## src/rtl/pcc_pkg.sv

```systemverilog
// pcc_pkg: shared flit layout, flit-type codes and generator state encoding for the PCC mesh.
package pcc_pkg;
  localparam int FLIT_W = 66;
  localparam int TYPE_MSB = 65;
  localparam int TYPE_LSB = 64;
  localparam int PNUM_MSB = 63;
  localparam int PNUM_LSB = 48;
  localparam logic [1:0] FT_BODY = 2'b00;
  localparam logic [1:0] FT_HEAD = 2'b01;
  localparam logic [1:0] FT_TAIL = 2'b10;
  localparam logic [1:0] FT_SINGLE = 2'b11;
  typedef enum logic [2:0] {ST_IDLE, ST_HEAD, ST_BODY, ST_TAIL, ST_GAP, ST_DONE} pg_state_t;
endpackage

```

## src/rtl/pcc_lfsr32.sv

```systemverilog
// pcc_lfsr32: 32-bit Galois LFSR (x^32+x^22+x^2+x+1) that steps only when adv is high.
module pcc_lfsr32 #(
  parameter logic [31:0] SEED = 32'hACE1_0001,
  parameter logic [31:0] TAPS = 32'h8020_0003
) (
  input  logic        clk,
  input  logic        rst_n,
  input  logic        adv,
  output logic [31:0] state
);
  always_ff @(posedge clk or negedge rst_n)
    if (!rst_n) state <= SEED;
    else if (adv) state <= {1'b0, state[31:1]} ^ (state[0] ? TAPS : 32'h0);
endmodule

```

## src/rtl/pcc_packet_gen.sv

```systemverilog
// pcc_packet_gen: source-side PCC flit generator with valid/ready backpressure,
// inter-packet gaps and a packet budget.
module pcc_packet_gen
  import pcc_pkg::*;
#(
  parameter logic [15:0] PKT_LEN   = 16'd4,
  parameter logic [15:0] PKT_TOTAL = 16'd50,
  parameter logic [7:0]  GAP       = 8'd8,
  parameter logic [7:0]  SRC_ID    = 8'd0,
  parameter logic [7:0]  DEST_ID   = 8'd1,
  parameter logic [31:0] LFSR_SEED = 32'hACE1_0001
) (
  input  logic              clk,
  input  logic              rst_n,
  input  logic              en,
  input  logic              ready_i,
  output logic              valid_o,
  output logic [FLIT_W-1:0] data_o,
  output logic [15:0]       pkt_cnt_o,
  output logic              done_o
);
  pg_state_t   state, state_nx, after_eop;
  logic [15:0] pnum, fidx, fidx_nx, cnt_inc;
  logic [7:0]  gcnt;
  logic [31:0] lfsr;
  logic [1:0]  ftype;
  logic [47:0] payload;
  logic        xfer, eop;
  assign valid_o = state inside {ST_HEAD, ST_BODY, ST_TAIL};
  assign done_o  = state == ST_DONE;
  assign xfer    = valid_o & ready_i;
  assign eop     = xfer & (state == ST_TAIL | (state == ST_HEAD & PKT_LEN == 16'd1));
  assign cnt_inc = pkt_cnt_o + 16'd1;
  pcc_lfsr32 #(.SEED(LFSR_SEED)) u_lfsr (
    .clk  (clk),
    .rst_n(rst_n),
    .adv  (xfer & (state == ST_BODY | state == ST_TAIL)),
    .state(lfsr)
  );
  // With no gap configured the tail hands straight over to the enable check.
  always_comb begin
    after_eop = (PKT_TOTAL != 16'd0 && cnt_inc == PKT_TOTAL) ? ST_DONE :
                (GAP != 8'd0) ? ST_GAP : (en ? ST_HEAD : ST_IDLE);
    state_nx  = state;
    fidx_nx   = fidx;
    case (state)
      ST_IDLE: state_nx = en ? ST_HEAD : ST_IDLE;
      ST_HEAD: if (xfer) begin
        state_nx = PKT_LEN == 16'd1 ? after_eop : PKT_LEN == 16'd2 ? ST_TAIL : ST_BODY;
        fidx_nx  = 16'd1;
      end
      ST_BODY: if (xfer) begin
        state_nx = fidx == PKT_LEN - 16'd2 ? ST_TAIL : ST_BODY;
        fidx_nx  = fidx + 16'd1;
      end
      ST_TAIL: state_nx = xfer ? after_eop : ST_TAIL;
      ST_GAP:  state_nx = gcnt == GAP - 8'd1 ? (en ? ST_HEAD : ST_IDLE) : ST_GAP;
      default: state_nx = state;
    endcase
  end
  always_ff @(posedge clk or negedge rst_n)
    if (!rst_n) begin
      state     <= ST_IDLE;
      pnum      <= 16'h0001;
      fidx      <= 16'd0;
      gcnt      <= 8'd0;
      pkt_cnt_o <= 16'd0;
    end else begin
      state     <= state_nx;
      fidx      <= fidx_nx;
      gcnt      <= state == ST_GAP ? gcnt + 8'd1 : 8'd0;
      pnum      <= eop ? (pnum == 16'hFFFF ? 16'h0001 : pnum + 16'd1) : pnum;
      pkt_cnt_o <= eop ? cnt_inc : pkt_cnt_o;
    end
  // Idle bus reads all-zero so monitors see packet number 0 between flits.
  always_comb begin
    ftype   = state == ST_HEAD ? (PKT_LEN == 16'd1 ? FT_SINGLE : FT_HEAD) :
              state == ST_TAIL ? FT_TAIL : FT_BODY;
    payload = state == ST_HEAD ? {SRC_ID, DEST_ID, PKT_LEN, 16'h0000} : {fidx, lfsr};
    data_o  = '0;
    if (valid_o) begin
      data_o[TYPE_MSB:TYPE_LSB] = ftype;
      data_o[PNUM_MSB:PNUM_LSB] = pnum;
      data_o[PNUM_LSB-1:0]      = payload;
    end
  end
endmodule
```

## config.mk

```make
export PLATFORM = ihp-sg13g2
export DESIGN_NAME = pcc_packet_gen
export DESIGN_NICKNAME = d
export VERILOG_FILES = /design/src/rtl/pcc_pkg.sv /design/src/rtl/pcc_lfsr32.sv /design/src/rtl/pcc_packet_gen.sv
export SDC_FILE = /design/constraint.sdc
export NUM_CORES = 1
export LEC_CHECK = 0
export BUFFER_PORTS_ARGS = -buffer_cell sg13g2_buf_2
export CORE_MARGIN = 24
export CORE_UTILIZATION = 50
export DETAILED_ROUTE_END_ITERATION = 7
export PLACE_DENSITY = 0.85
export SLEW_MARGIN = 20
export SYNTH_ARGS = -nofsm -noshare
export SYNTH_HDL_FRONTEND = slang
export SYNTH_HIERARCHICAL = 1
export SYNTH_SLANG_ARGS = --single-unit
```

## constraint.sdc

```tcl
create_clock -name clk -period 2.9 [get_ports clk]
set_clock_uncertainty 0.1 [all_clocks]
set_input_delay 0.29 -clock clk [delete_from_list [all_inputs] [get_ports clk]]
set_output_delay 0.29 -clock clk [all_outputs]
set_load 0.03 [all_outputs]
```

# Word-level counts from Yosys, hierarchy flattened
# Index checks and enable logic that the tools add are counted.
totals:
  reg_bits: 91
  input_bits: 4
  elab_cells: 50
op_classes:
  eq_ne: 11
  n_reduce_logical: 6
  mux: 18
  n_bitwise: 5
  add_sub_neg: 4
ops:
  columns: ["op", "n"]
  rows:
  - ["66-bit two-way mux", 1]
  - ["16-bit by 1-bit adder with 16-bit output, second input constant", 3]
  - ["16-bit two-way mux", 3]
  - ["48-bit two-way mux", 1]
  - ["32-bit two-way mux", 1]
  - ["16-bit case mux with 2 select lines", 1]
  - ["31-bit by 32-bit bitwise XOR with 32-bit output", 1]
  - ["16-bit == test, second input constant", 1]
  - ["16-bit by 2-bit == test with 1-bit output, second input constant", 1]
  - ["16-bit by 6-bit == test with 1-bit output, second input constant", 1]
  - ["3-bit case mux with 5 select lines", 1]
  - ["3-bit two-way mux", 4]
  - ["8-bit by 1-bit adder with 8-bit output, second input constant", 1]
  - ["8-bit by 3-bit == test with 1-bit output, second input constant", 1]
  - ["8-bit two-way mux", 1]
  - ["3-bit by 2-bit == test with 1-bit output, second input constant", 2]
  - ["3-bit == test, second input constant", 2]
  - ["3-bit AND reduction", 2]
  - ["5-bit nonzero test", 1]
  - ["2-bit two-way mux", 2]
  - ["2-bit != test, second input constant", 2]
  - ["1-bit bitwise AND", 3]
  - ["3-bit by 1-bit == test with 1-bit output, second input constant", 1]
  - ["3-bit zero test", 1]
  - ["4 further kinds", 6]

# Logic depth before layout (Yosys ltp)
# Gate-level depths: netlist of the first run.
depth:
  word_depth: 5
  mapped_depth: 9

# Hierarchy
# The synthesis of the first run kept the hierarchy.
by_module_without_submodules:
  columns: ["mod", "seq_area_each_um2", "area_per_inst_um2", "cells_each", "n_inst"]
  rows:
  - ["pcc_packet_gen", 2890.3, 5829.6, 351, 1]
  - ["pcc_lfsr32", 1567.6, 2420.4, 89, 1]

# Worst setup path before layout of the first run
# No wires, ideal clock.
synth_path:
  kind: "flip-flop to output port"
  from: "register state[1] (netlist name)"
  to: "output data_o[54]"
  setup_slack_ps: 1499
  required_time_ps: 2510
  stages_incl_launch_ff: 8
  path_buffers: 3
  t_arrival_ps: 1011
  cell_sequence: "dfrbpq_1 > buf_8 > nor2_1 > or2_1 > buf_1 > inv_1 > buf_1 > and2_1"
synth_lines:
  columns: ["element", "line_no", "rtl"]
  rows:
  - ["to (decl)", "pcc_packet_gen.sv:18", "output logic [FLIT_W-1:0] data_o,"]

==> results of run 1 <==
[cell usage after synthesis (all sizes together) (2+ instances only)]
master / number / area (sq um)
dfrbpq: 91 / 4460
and2: 63 / 572
nor2: 38 / 279
xnor2: 37 / 537
nand2: 26 / 189
mux2: 23 / 417
inv: 21 / 114
buf: 18 / 336
nand3: 18 / 163
nand4: 17 / 185
o21ai: 16 / 145
xor2: 16 / 232
a21oi: 15 / 136
nor4: 9 / 109
nor3: 8 / 94.3
and3: 7 / 88.9
nor2b: 4 / 39.9
and4: 3 / 45.4
nand2b: 3 / 32.7
or2: 3 / 27.2
a22oi: 2 / 21.7
[path summary, 6_finish.rpt]
kind	start	to	slack (ns)
min in group clk	ready_i	state[2]	0.17
worst min-delay path	rst_n	u_lfsr/state[20]	0.08
worst max-delay path	state[1]	data_o[54]	0.99
worst max register to register	state[1]	u_lfsr/state[0]	1.13
max in group asynchronous	rst_n	pkt_cnt_o[11]	1.86
worst min register to register	u_lfsr/state[31]	u_lfsr/state[30]	0.17
[per-stage QoR]
step | std cells | util
6_report | 564 | 0.586
5_1_grt | 564 | 0.586
4_1_cts | 564 | 0.586
3_5_place_dp | 542 | 0.559
3_3_place_gp | 542 | 0.559
2_1_floorplan | 440 | -
[flip-flops by register name (all words and copies together), names as in the netlist]
name          cells
u_lfsr/state     32
fidx             16
pkt_cnt_o        16
pnum             16
gcnt              8
state             3
[power by group through the flow]
stage | Clock [W] | Combinational (W) | Sequential (W)
after floorplan | 0 | 0.00000797 | 0.00170
after global placement | 0 | 0.0000294 | 0.00170
after detailed placement | 0 | 0.0000304 | 0.00170
after CTS | 0.000739 | 0.0000306 | 0.00168
after global routing | 0.000785 | 0.0000337 | 0.00168
final | 0.000721 | 0.0000303 | 0.00168
[area by class of cell]
class	count	area (sq um)	area share
inverter	21	114	0.0122
sequential	91	4460	0.476
clock inverter	5	27.2	0.00291
timing repair buffer	120	1030	0.110
multi-input combinational	310	3340	0.357
clock buffer	17	392	0.0419
[cell families after synthesis]
kind of cell | share of synthesized area
AOI/OAI and AO/OA | 0.0383
xor gates and xnor gates | 0.0932
buffers and inverters | 0.0545
DFF | 0.540
muxes | 0.0506
and+or+nand+nor | 0.223
[worst register-to-register path, stage delays in order (launching register included)]
cell and delay (ns):
dfrbpq_1 0.18, nor2b_1 0.30, and2_1 0.25, buf_1 0.19, buf_1 0.19, buf_1 0.23
nand2_1 0.11, xnor2_1 0.10
[routing by layer]
| layer | track usage | up-vias | part of all wire |
|---|---|---|---|
| Metal5 | 0 | - | 0 |
| Metal3 | 0.0986 | 49 | 0.43 |
| Metal1 | - | 1788 | - |
| Metal2 | 0.167 | 1525 | 0.56 |
| Metal4 | 0 | 0 | 0.015 |
==> results.json, run 1 <==
{
  "dr_wl_metal3_mm": 6.18,
  "postCtsHoldBufs": 0,
  "max_clock_freq_mhz": 524,
  "ff2ff_path_depth": 7,
  "grt_usage": 0.0644,
  "dpl.hpwl_mm": 11.5,
  "cts_tree": "built",
  "ios": 88,
  "critPathLaunchType": "flip-flop",
  "io_buffer_count": 87,
  "drt-metal2-wl_mm": 8.00,
  "setup-tns-final_ns": 0,
  "ant_nets": 0,
  "drv_slew": 0,
  "crit_chain": "buf_1 > nor2_1 > or2_1 > inv_1 > buf_1 > and2_1 > buf_2",
  "first_pass_iters": 4,
  "clock_sinks": 91,
  "cp.depth": 7,
  "post-route-period-util": 0.659,
  "vias": 3362,
  "wl_per_cell_um": 25.5,
  "syn_nets": 444,
  "drt_iter0_drc": 146,
  "htree_levels": 4,
  "clk_latency_ns": 0.34,
  "required_ns": 2.51,
  "synth.cell_area_sq_um": 8250,
  "hold_path_class": "in -> async",
  "n_tap_cell": 0,
  "p_seq_frac": 0.691,
  "wirelength_mm": 14.4,
  "seq_area_frac_synth": 0.540,
  "vias_per_cell": 5.96,
  "grt_pass1_wl_mm": 22.8,
  "final_area_sq_um": 9360,
  "gp_congestion": 0.543,
  "grt_pass1_vias": 3441,
  "layout_min_cycle_time_ns": 1.91,
  "dieArea_sq_um": 31100,
  "crit_top_cell": "buf_1",
  "start_util": 0.516,
  "setup_viol": 0,
  "ctsResizeCount": 0,
  "finalNetCount": 565,
  "outcome": "complete, but fails checks",
  "crit_path_top_delay_cell": "dfrbpq_1",
  "synth_seq_cells": 91,
  "max_slew_margin": 0.869,
  "drc": 0,
  "p_int_w": 0.00211,
  "worst_setup_path_end_kind": "output port",
  "overflow": 0,
  "place_ws_ns": 1.15,
  "ir_drop_mv": 2.47,
  "yosys_warnings": 4,
  "power_frac_comb": 0.012,
  "critPathBufInv": 4,
  "drv_cap": 0,
  "synthToLayoutAreaGrowth_pct": 13.5,
  "antenna_found_initial": 0,
  "final_hold_viol_count": 0,
  "power.total_w": 0.00243,
  "layout_commonest_cell": "dfrbpq_1",
  "num_antenna_cells": 0,
  "rsz0062_at_grt": "false",
  "clkTransAtPathRegs_ns": 0.04,
  "cts_root_buf": "buf_4",
  "clkPwrFrac": 0.296,
  "critPathMaxFanout": 8,
  "core_sq_um": 16000,
  "fin_hold_ws_ns": 0.0777,
  "rows": 33,
  "violations": "max-fanout violations",
  "p_sw_w": 0.000325,
  "power_density_nw_per_um2": 260,
  "cp.arrival_ns": 1.52,
  "p_leak_nw": 468,
  "fp.dieH_um": 176,
  "synth-main-ff-cell": "dfrbpq_1",
  "cts_setup_buffers": 0,
  "cpPeakStageDelay_ns": 0.18,
  "grt_max_degree": 17,
  "path_class": "reg -> out",
  "drv_fanout": 1,
  "dr_wl_metal4_um": 223,
  "cts_buffers": 17,
  "worst_slack_ns": 0.990,
  "fp.dieW_um": 176,
  "synthesis.instances": 440,
  "fill_cells": 831,
  "critPathTopFamily": "buffers and inverters",
  "final_cell_mix": "91 x dfrbpq_1, 87 x buf_2, 63 x and2_1",
  "cts_max_path_buffers": 2,
  "worstMarginPinSlew_ns": 0.330,
  "placed_area_sq_um": 8940,
  "synth_cell_types": 33,
  "switching_share": 0.134,
  "synth_area_per_cell_sq_um": 18.8,
  "drive_gt1_frac": 0.200
}
(Power assumes the default switching activity.)
==> run 2: changes to the inputs <==
==> constraint.sdc (replaced) <==
create_clock -name clk -period 1.85 [get_ports clk]
set_clock_uncertainty 0.1 [all_clocks]
set_input_delay 0.185 -clock clk [delete_from_list [all_inputs] [get_ports clk]]
set_output_delay 0.185 -clock clk [all_outputs]
set_load 0.03 [all_outputs]
==> results.json, run 2 (same netlist as run 1, synthesis figures left out) <==
{
  "crit_top_cell": "buf_2",
  "dpl.hpwl_mm": 12.1,
  "cpPeakStageDelay_ns": 0.22,
  "clkTransAtPathRegs_ns": 0.03,
  "start_util": 0.516,
  "max_clock_freq_mhz": 597,
  "num_antenna_cells": 0,
  "ios": 88,
  "grt_max_degree": 17,
  "critPathLaunchType": "flip-flop",
  "clock_sinks": 91,
  "cts_setup_buffers": 0,
  "ant_nets": 0,
  "rsz0062_at_grt": "false",
  "cp.arrival_ns": 1.39,
  "layout_commonest_cell": "buf_2",
  "cts_root_buf": "buf_4",
  "drt_iter0_drc": 227,
  "fin_util": 0.590,
  "cts_tree": "built",
  "hold_path_class": "in -> reg",
  "fp.dieW_um": 176,
  "grt_pass1_vias": 3501,
  "placed_area_sq_um": 8980,
  "vias": 3434,
  "fin_hold_ws_ns": 0.0234,
  "outcome": "complete, but fails checks",
  "setup_viol": 0,
  "critPathMaxFanout": 8,
  "max_slew_margin": 0.874,
  "wl_per_cell_um": 26.8,
  "grt_usage": 0.0683,
  "critPathTopFamily": "buffers and inverters",
  "grt_pass1_wl_mm": 24.0,
  "setup-tns-final_ns": 0,
  "fp.dieH_um": 176,
  "core_sq_um": 16000,
  "dr_wl_metal3_mm": 6.34,
  "htree_levels": 4,
  "final_cell_mix": "95 x buf_2, 91 x dfrbpq_1, 63 x and2_1",
  "drt-metal2-wl_mm": 8.64,
  "drv_fanout": 1,
  "dr_wl_metal4_um": 309,
  "cts_buffers": 17,
  "regMostFlops": "u_lfsr/state",
  "overflow": 0,
  "layout_min_cycle_time_ns": 1.67,
  "required_ns": 1.56,
  "critPathBufInv": 5,
  "first_pass_iters": 4,
  "worstMarginPinSlew_ns": 0.315,
  "drv_cap": 0,
  "ir_drop_mv": 3.91,
  "rows": 33,
  "n_tap_cell": 0,
  "final_hold_viol_count": 0,
  "antenna_found_initial": 0,
  "post-route-period-util": 0.905,
  "largest_reg_flops": 32,
  "drv_slew": 0,
  "synthToLayoutAreaGrowth_pct": 14.3,
  "path_class": "reg -> out",
  "wirelength_mm": 15.3,
  "final_area_sq_um": 9430,
  "vias_per_cell": 6.02,
  "violations": "max-fanout violations",
  "cts_max_path_buffers": 2,
  "gp_congestion": 0.552,
  "drive_gt1_frac": 0.214,
  "crit_chain": "buf_1 > nor2b_1 > buf_2 > buf_2 > buf_2 > and2_1 > buf_2",
  "finalNetCount": 571,
  "p_leak_nw": 466,
  "power_density_nw_per_um2": 406,
  "io_buffer_count": 87,
  "clk_latency_ns": 0.34,
  "drc": 0,
  "crit_path_top_delay_cell": "dfrbpq_1",
  "worst_setup_path_end_kind": "output port",
  "dieArea_sq_um": 31100
}
-- run 2: cell types whose count changed in the layout (fill, tap and decap cells not counted) --
cell           delta
buf_1             -3
buf_2             +8
dlygate4sd3_1     +1
inv_1             -1
inv_2             +1
-- run 2: layout make-up --
class | instances | area, sq um
Clock buffer | 17 | 392
Inverter | 21 | 116
Timing Repair Buffer | 126 | 1100
Multi-Input combinational cell | 310 | 3340
Sequential cell | 91 | 4460
Clock inverter | 5 | 27.2
Fill cell | 833 | 6560
-- run 2: worst paths after layout --
| path | endpoint | cells past startpoint | slack, ns | start |
|---|---|---|---|---|
| max reg2reg | pnum[9] | 6 | 0.39 | state[1] |
| max | data_o[5] | 7 | 0.18 | state[2] |
| min in group asynchronous | u_lfsr/state[14] | 2 | 0.33 | rst_n |
| min reg2reg | u_lfsr/state[30] | 1 | 0.17 | u_lfsr/state[31] |
| min | state[2] | 3 | 0.02 | ready_i |
| max in group asynchronous | state[2] | 4 | 0.75 | rst_n |
-- run 2: repair_timing --
item,4_1_cts,5_1_grt
cloned,0,0
hold endpoints to repair,2,0
setup endpoints to repair,10,19
hold buffers,1,0
resized for setup,2,5
-- run 2: report_power, final --
part | switching [W] | internal, W
clock network | 0.000479 | 0.000660
logic | 0.0000370 | 0.0000133
registers | 0.00000477 | 0.00263
total | 0.000520 | 0.00331
-- run 2: routing by layer --
metal   track usage  part of all wire  up-vias
Metal1            -                 -     1798
Metal2        0.179              0.56     1562
Metal3        0.103              0.41       74
Metal4            0             0.020        0
Metal5            0                 0        -
-- run 2: worst min-delay path: stages --
cell     delay (ns)
buf_2          0.08
a21oi_1        0.09
o21ai_1        0.07
-- run 2: through the flow --
stage	setup slack, ns	power (W)	std cells
finish	0.175	0.00383	570
global route	0.00165	0.00392	570
CTS	0.0447	0.00385	570
detailed placement	0.324	0.00271	547
global placement	0.431	0.00271	547
floorplan	0.489	0.00268	440
==> run 3: changes to the inputs <==
--- a/config.mk
+++ b/config.mk
@@ -5,6 +5,7 @@
 export SDC_FILE = /design/constraint.sdc
 export NUM_CORES = 1
 export LEC_CHECK = 0
+export ABC_AREA = 1
 export BUFFER_PORTS_ARGS = -buffer_cell sg13g2_buf_2
 export CORE_MARGIN = 24
 export CORE_UTILIZATION = 50
==> results.json, run 3 <==
{
  "netlist.top_cell.by_area": "dfrbpq_1",
  "violations": "max-fanout violations",
  "seq_area_frac_synth": 0.531,
  "syn_nets": 528,
  "regMostFlops": "u_lfsr/state",
  "htree_levels": 4,
  "fp.dieW_um": 178,
  "critPathMaxFanout": 8,
  "first_pass_iters": 4,
  "antenna_found_initial": 0,
  "multiInputGateArea_sq_um": 3310,
  "grt_max_degree": 17,
  "cts_root_buf": "buf_4",
  "yosys_warnings": 4,
  "power_density_nw_per_um2": 405,
  "fp.dieH_um": 178,
  "wl_per_cell_um": 24.2,
  "cpPeakStageDelay_ns": 0.24,
  "postCtsHoldBufs": 0,
  "cts_buffers": 17,
  "overflow": 0,
  "cp.arrival_ns": 1.44,
  "power.total_w": 0.00392,
  "rows": 33,
  "fin_hold_ws_ns": 0.0336,
  "drive_gt1_frac": 0.194,
  "n_tap_cell": 0,
  "ios": 88,
  "crit_chain": "nor2_2 > inv_1 > buf_2 > buf_1 > buf_1 > nor2b_1 > buf_2",
  "layout_commonest_cell": "dfrbpq_1",
  "clk_latency_ns": 0.33,
  "critPathBufInv": 5,
  "cts_max_path_buffers": 2,
  "synth.most_common_cell": "dfrbpq_1",
  "synthToLayoutAreaGrowth_pct": 15.2,
  "yosys-top-cells-count": "91 x dfrbpq_1, 79 x nor2_1, 69 x inv_1",
  "ant_nets": 0,
  "worst_setup_path_end_kind": "output port",
  "seq_area_sq_um": 4460,
  "drv_cap": 0,
  "vias_per_cell": 5.73,
  "vias": 3773,
  "drt_iter0_drc": 213,
  "synth_cell_types": 28,
  "synth-main-ff-cell": "dfrbpq_1",
  "clkTransAtPathRegs_ns": 0.04,
  "p_leak_nw": 461,
  "io_buffer_count": 87,
  "drv_slew": 0,
  "synth.cell_area_sq_um": 8400,
  "num_antenna_cells": 0,
  "grt_usage": 0.0705,
  "dieArea_sq_um": 31500,
  "drc": 0,
  "layout_min_cycle_time_ns": 1.72,
  "crit_path_top_delay_cell": "dfrbpq_1",
  "path_class": "reg -> out",
  "drv_fanout": 1,
  "critPathLaunchType": "flip-flop",
  "grt_pass1_wl_mm": 25.4,
  "core_sq_um": 16200,
  "clock_sinks": 91,
  "critPathTopFamily": "buffers and inverters",
  "worstMarginPinSlew_ns": 0.326,
  "hold_path_class": "in -> reg",
  "synth_top_area_frac": 0.531,
  "cts_tree": "built",
  "synth.area.top_cells": "dfrbpq_1 53%, nor2_1 6.8%, nand2_1 4.8%",
  "finalNetCount": 660,
  "final_area_sq_um": 9680,
  "fill_cells": 849,
  "setup_viol": 0,
  "synth_area_per_cell_sq_um": 16.0,
  "max_clock_freq_mhz": 581,
  "required_ns": 1.56,
  "outcome": "complete, but fails checks",
  "final_cell_mix": "91 x dfrbpq_1, 90 x buf_2, 79 x nor2_1",
  "placed_area_sq_um": 9250,
  "start_util": 0.520,
  "grt_pass1_vias": 3857,
  "final_hold_viol_count": 0,
  "largest_reg_flops": 32,
  "wirelength_mm": 15.9,
  "max_slew_margin": 0.870,
  "ir_drop_mv": 2.60,
  "post-route-period-util": 0.930,
  "dpl.hpwl_mm": 12.8,
  "synthesis.instances": 524,
  "synth_seq_cells": 91,
  "gp_congestion": 0.520
}
[run 3: power breakdown]
| part | switching, W | internal (W) |
|---|---|---|
| sequential | 0.0000186 | 0.00264 |
| clock | 0.000482 | 0.000659 |
| combinational | 0.0000772 | 0.0000381 |
| total | 0.000578 | 0.00334 |
[run 3: final timing paths]
| path | start | end | slack (ns) | cells after the start |
|---|---|---|---|---|
| worst max-delay path | state[2] | data_o[22] | 0.13 | 7 |
| worst min-delay path | ready_i | fidx[13] | 0.03 | 4 |
| worst max register to register | pkt_cnt_o[1] | state[0] | 0.15 | 10 |
| worst min register to register | gcnt[0] | gcnt[0] | 0.17 | 1 |
| max in group asynchronous | rst_n | pnum[12] | 1.11 | 3 |
| min in group asynchronous | rst_n | state[2] | 0.13 | 2 |
[run 3: through the flow]
step	utilization	setup WS (ns)	instances	setup TNS (ns)
final	0.599	0.129	659	0
after global routing	0.599	-0.0631	659	-0.0690
after CTS	0.598	0.0373	657	0
after detailed placement	0.572	0.210	635	0
after global placement	0.572	0.313	635	0
after floorplan	-	0.309	524	0
[run 3: final cells by class]
class,count,area share
clock buffer,17,0.0405
clock inverter,5,0.00281
inverter,71,0.0403
multi-input combinational,347,0.341
sequential,91,0.460
timing repair buffer,128,0.115
[run 3: repair_timing]
action,4_1_cts,5_1_grt
endpoints found under the setup margin,0,17
resized for setup,0,1
setup buffers,0,2
[run 3: kinds of logic after synthesis]
kind of cell / Yosys count / share of synthesized area
compound gates: 45 / 0.0501
xor+xnor: 27 / 0.0467
buf+inv: 86 / 0.0758
flops: 91 / 0.531
mux: 17 / 0.0367
simple gates: 258 / 0.260
[run 3: worst reg2reg max path, stage by stage, from the launching register on]
cell	delay (ns)
dfrbpq_1	0.22
nand3_1	0.15
nor3_2	0.16
nand4_1	0.24
nor2_2	0.13
nand3_1	0.16
nor2_2	0.10
nand2_1	0.08
xnor2_1	0.11
nand2_1	0.08
a21oi_1	0.06
[run 3: routing by layer]
layer   global-route usage  wire (um)  share of wire
Metal2               0.194       9250           0.58
Metal3              0.0979       6210           0.39
Metal4             0.00187        454          0.029
Metal5                   0          0              0
